$ cat config.mk
export PLATFORM = ihp-sg13g2
export DESIGN_NAME = cla_seq32
export DESIGN_NICKNAME = d
export VERILOG_FILES = /design/src/rtl/cla_seq32.sv
export SDC_FILE = /design/constraint.sdc
export NUM_CORES = 1
export LEC_CHECK = 0
export BUFFER_PORTS_ARGS = -buffer_cell sg13g2_buf_4
export CORE_AREA = 17 17 156 159
export CTS_BUF_LIST = sg13g2_buf_16
export CTS_CLUSTER_DIAMETER = 60
export DETAILED_ROUTE_END_ITERATION = 12
export DIE_AREA = 0 0 173 176
export GPL_ROUTABILITY_DRIVEN = 0
export PLACE_DENSITY = 0.74
export SLEW_MARGIN = 20
export SYNTH_ARGS = -nofsm -noshare
export SYNTH_HDL_FRONTEND = slang
export SYNTH_SLANG_ARGS = --single-unit
export TNS_END_PERCENT = 5
$ cat constraint.sdc
create_clock -name clk -period 1.5 [get_ports clk]
set_clock_uncertainty 0.05 [all_clocks]
set_input_delay 0.075 -clock clk [delete_from_list [all_inputs] [get_ports clk]]
set_output_delay 0.075 -clock clk [all_outputs]
set_load 0.05 [all_outputs]
$ cat src/rtl/cla_seq32.sv
// Sequential adder: one 8-bit slice reused over NBYTES cycles, LSB byte first,
// with a valid/ready request side and a held result until the consumer takes it.
module cla_seq32 #(
   parameter int unsigned NBYTES = 4
) (
   input  logic                  clk,
   input  logic                  rst,
   input  logic                  in_valid,
   output logic                  in_ready,
   input  logic [8*NBYTES-1:0]   a,
   input  logic [8*NBYTES-1:0]   b,
   input  logic                  cin,
   output logic                  out_valid,
   input  logic                  out_ready,
   output logic [8*NBYTES-1:0]   sum,
   output logic                  cout,
   output logic                  busy
);

   localparam int unsigned W  = 8 * NBYTES;
   localparam int unsigned IW = (NBYTES > 1) ? $clog2(NBYTES) : 1;
   localparam logic [IW-1:0] LAST_IDX = IW'(NBYTES - 1);

   typedef enum logic [1:0] {IDLE, ADD, DONE} state_t;

   state_t          state;
   logic [W-1:0]    op_a;
   logic [W-1:0]    op_b;
   logic            carry_reg;
   logic [IW-1:0]   idx;

   logic [IW+2:0]   byte_off;
   logic [7:0]      byte_a;
   logic [7:0]      byte_b;
   logic [8:0]      slice;

   // Shared byte slice: selected operand bytes plus the running carry
   assign byte_off = {idx, 3'b000};
   assign byte_a   = op_a[byte_off +: 8];
   assign byte_b   = op_b[byte_off +: 8];
   assign slice    = {1'b0, byte_a} + {1'b0, byte_b} + 9'(carry_reg);

   assign in_ready  = (state == IDLE);
   assign out_valid = (state == DONE);
   assign busy      = (state != IDLE);

   always_ff @(posedge clk) begin
      if (rst) begin
         state     <= IDLE;
         op_a      <= '0;
         op_b      <= '0;
         carry_reg <= 1'b0;
         idx       <= '0;
         sum       <= '0;
         cout      <= 1'b0;
      end else begin
         case (state)
            IDLE: begin
               if (in_valid) begin
                  op_a      <= a;
                  op_b      <= b;
                  carry_reg <= cin;
                  idx       <= '0;
                  state     <= ADD;
               end
            end
            ADD: begin
               sum[byte_off +: 8] <= slice[7:0];
               carry_reg          <= slice[8];
               // Final byte: capture carry-out and hold idx so it never wraps
               if (idx == LAST_IDX) begin
                  cout  <= slice[8];
                  state <= DONE;
               end else begin
                  idx <= idx + IW'(1);
               end
            end
            DONE: begin
               if (out_ready) state <= IDLE;
            end
            default: state <= IDLE;
         endcase
      end
   end

endmodule

==> out/metrics.csv <==
stage,metric,value,unit
outcome,status,finished with violations,
outcome,violations,"fanout limit, setup timing",
setup_path,worstPathCellList,buf_8 -> mux4_1 -> a22oi_1 -> buf_1 -> a21o_1 -> a21oi_2 -> nor2b_2 -> mux2_1 -> nand2b_1,
global_routing,grt_max_degree,17,
power,finalPower,0.00724,W
drt,drtAntennaViolNets,0,
timing,fmax,616,MHz
setup_path,cp_top_family,multiplexers,
setup_path,endpoint_kind,flip-flop,
place,dpl_cell_area,12300,sq um
power,intPower,0.00594,W
clock_tree,clock_latency,220,ps
timing,setup_violations,24,
place,place.port_buffers,104,
cells_and_area,n_antenna_cell,0,
cells_and_area,fillCellCount,842,
setup_path,critPathMaxFanout,8,
floorplanning,rows,37,
power,leakage,442,nW
global_routing,grt_pass1_wl,34700,um
drt,remaining_drc_errors,0,
cells_and_area,syn_to_final_growth,48.3,%
timing,rsz0062_at_grt,yes,
drt,drtIter0Drc,269,
setup_path,cp-start-kind,flip-flop,
power,p_switching,0.00130,W
drt,vias,5119,
setup_path,cp_num_buf_inv,2,
hold_path,hold_class,in2reg,
global_routing,grt_overflow,0,
cells_and_area,largestRegisters,"op_a x32, op_b x32, sum x32",
power,vdd_drop_max,0.0307,V
logic_synthesis,seq_area_frac_synth,52.1,%
timing,whs,6.61,ps
power,p_seq_share,53.8,%
cells_and_area,fin_nets,987,
logic_synthesis,synth_area,9590,sq um
clock_tree,root_buffer,buf_16,
logic_synthesis,synthCells,565,
setup_path,cpPeakStageDelay,260,ps
drt,vias_per_cell,5.53,
floorplanning,tap_cells,0,
job,maxCapViolCount,0,
floorplanning,ios,105,
floorplanning,die_y,176,um
place,place_hpwl,16500,um
clock_tree,cts_buffers,17,
setup_path,path_class,reg2reg,
timing,post-route-period-util,108,%
setup_path,cpMaxStageDelayCell,mux4_1,
logic_synthesis,yosys.area.top_type,dfrbpq_1,
logic_synthesis,ys_types,34,
floorplanning,die_w,173,um
drt,routed_wirelength,22000,um
timing,min_period,1620,ps
timing,drv_fanout,1,
power,clockPowerShare,34.3,%
drt,wl_per_cell,23.8,um
floorplanning,die_area,30400,sq um
global_routing,antenna_found_initial,0,
floorplanning,initial_utilization,49.4,%
clock_tree,cts_max_level,4,
floorplanning,fp.coreArea,19400,sq um
power,power.density,509,nW/um^2
timing,tightest_slew,205,ps
logic_synthesis,syn_area_per_cell,17.0,sq um
cells_and_area,final_common_cell,nand2_1,
logic_synthesis,synth_top_area_share,52.1,%
timing,fin_ws,-124,ps
logic_synthesis,synth_area_leaders,"dfrbpq_1 (52%), nand2_1 (13%), a21oi_1 (9.0%)",
timing,slew_viol_final,0,
power,power_frac_comb,12.0,%
cells_and_area,layout_common_cells,"nand2_1 (173), buf_4 (108), tiehi (102), dfrbpq_1 (100), a21oi_1 (93)",
cells_and_area,final_cell_area,14200,sq um
setup_path,required,1550,ps
logic_synthesis,ys_warn_count,1,
logic_synthesis,ys_ff_latch,102,
setup_path,arrival,1670,ps
clock_tree,cts_tree,built,
clock_tree,clk_path_buf_depth,2,
timing,slew_headroom,91.8,%
global_routing,grtUsageTotal,9.96,%
power,swShare,18.0,%
global_routing,first_global_vias,5339,
cells_and_area,final_layout_size_suffix_gt1_share,17.5,%
timing,final_hold_viol_count,0,
clock_tree,numClockSinks,102,
drt,dr.pass1.iters,4,
clock_tree,clk_pin_slew,30,ps
-- tightest hold or removal path, delay by kind of cell --
| family | cells | cell delay (ps) |
|---|---|---|
| compound gates | 1 | 60 |
| buf+inv | 1 | 60 |
| simple gates | 1 | 40 |
-- cell type report --
class | instances | area, sq um | area share (%)
Clock buffer | 17 | 771 | 5.43
Clock inverter | 10 | 54.4 | 0.383
Inverter | 4 | 21.8 | 0.153
Multi-Input combinational cell | 416 | 4160 | 29.2
Sequential cell | 102 | 5000 | 35.2
Tie cell | 102 | 740 | 5.21
Timing Repair Buffer | 275 | 3470 | 24.4
-- metal layers --
metal / vias to the layer above / global-route usage, % / wire [um]
Metal2: 2341 / 27.1 / 12200
Metal3: 152 / 13.8 / 8780
Metal5: - / 0 / 0
Metal1: 2626 / - / -
Metal4: 0 / 0.828 / 1000
-- cell families (layout without fill, tap and decap cells) --
logic type	count (synthesis)	count (layout)	synth area share, %
xor+xnor	15	15	2.27
compound gates	132	132	13.2
other cells	1	102	0.0757
mux	19	19	6.93
simple gates	250	250	20.6
buf+inv	46	306	4.83
flops	102	102	52.1
-- synth_stat cells, drive strengths merged --
master,number
nand2,174
dfrbpq,102
a21oi,99
buf,42
o21ai,19
nor2,17
mux4,16
and2,10
nand3,10
xnor2,10
nand2b,8
or2,8
a22oi,7
nor2b,6
nor3,6
a21o,5
xor2,5
and3,4
inv,4
mux2,3
nor4,3
a221oi,2
nand4,2
nand3b,1
or3,1
tiehi,1
-- path summary, 6_finish.rpt --
kind	start	to	slack [ps]	depth (start not counted)
worst max-delay path	idx[0]$_SDFFE_PP0P_	sum[21]$_SDFFE_PP0P_	-120	9
worst min-delay path	b[10]	op_b[10]$_SDFFE_PP0P_	7	3
worst max register to register	idx[0]$_SDFFE_PP0P_	sum[21]$_SDFFE_PP0P_	-120	9
worst min register to register	op_b[28]$_SDFFE_PP0P_	op_b[28]$_SDFFE_PP0P_	240	2
-- power by group through the flow --
stage	registers, W	clock network [W]	logic [W]
CTS	0.00389	0.00252	0.000842
finish	0.00389	0.00248	0.000865
detailed placement	0.00392	0	0.000728
global placement	0.00391	0	0.000710
global route	0.00390	0.00260	0.000937
floorplan	0.00393	0	0.000406
-- through the flow --
stage / setup slack (ps) / TNS (ps) / util, % / std cells
final: -124 / -1910 / 73.3 / 926
after global routing: -231 / -4370 / 73.3 / 926
after CTS: -101 / -1640 / 73.1 / 924
after detailed placement: -233 / -3040 / 63.2 / 833
after global placement: -129 / -1890 / 63.2 / 833
after floorplan: -14.2 / -90.1 / - / 666
-- repair_timing --
action                                  CTS  global route
resized for setup                        12             5
hold buffers                             61             0
setup buffers                             3             2
pin swaps                                 3            11
endpoints found under the setup margin   25            27
endpoints found under the hold margin    61             0
Note: power is estimated with default switching activity, not from simulation.
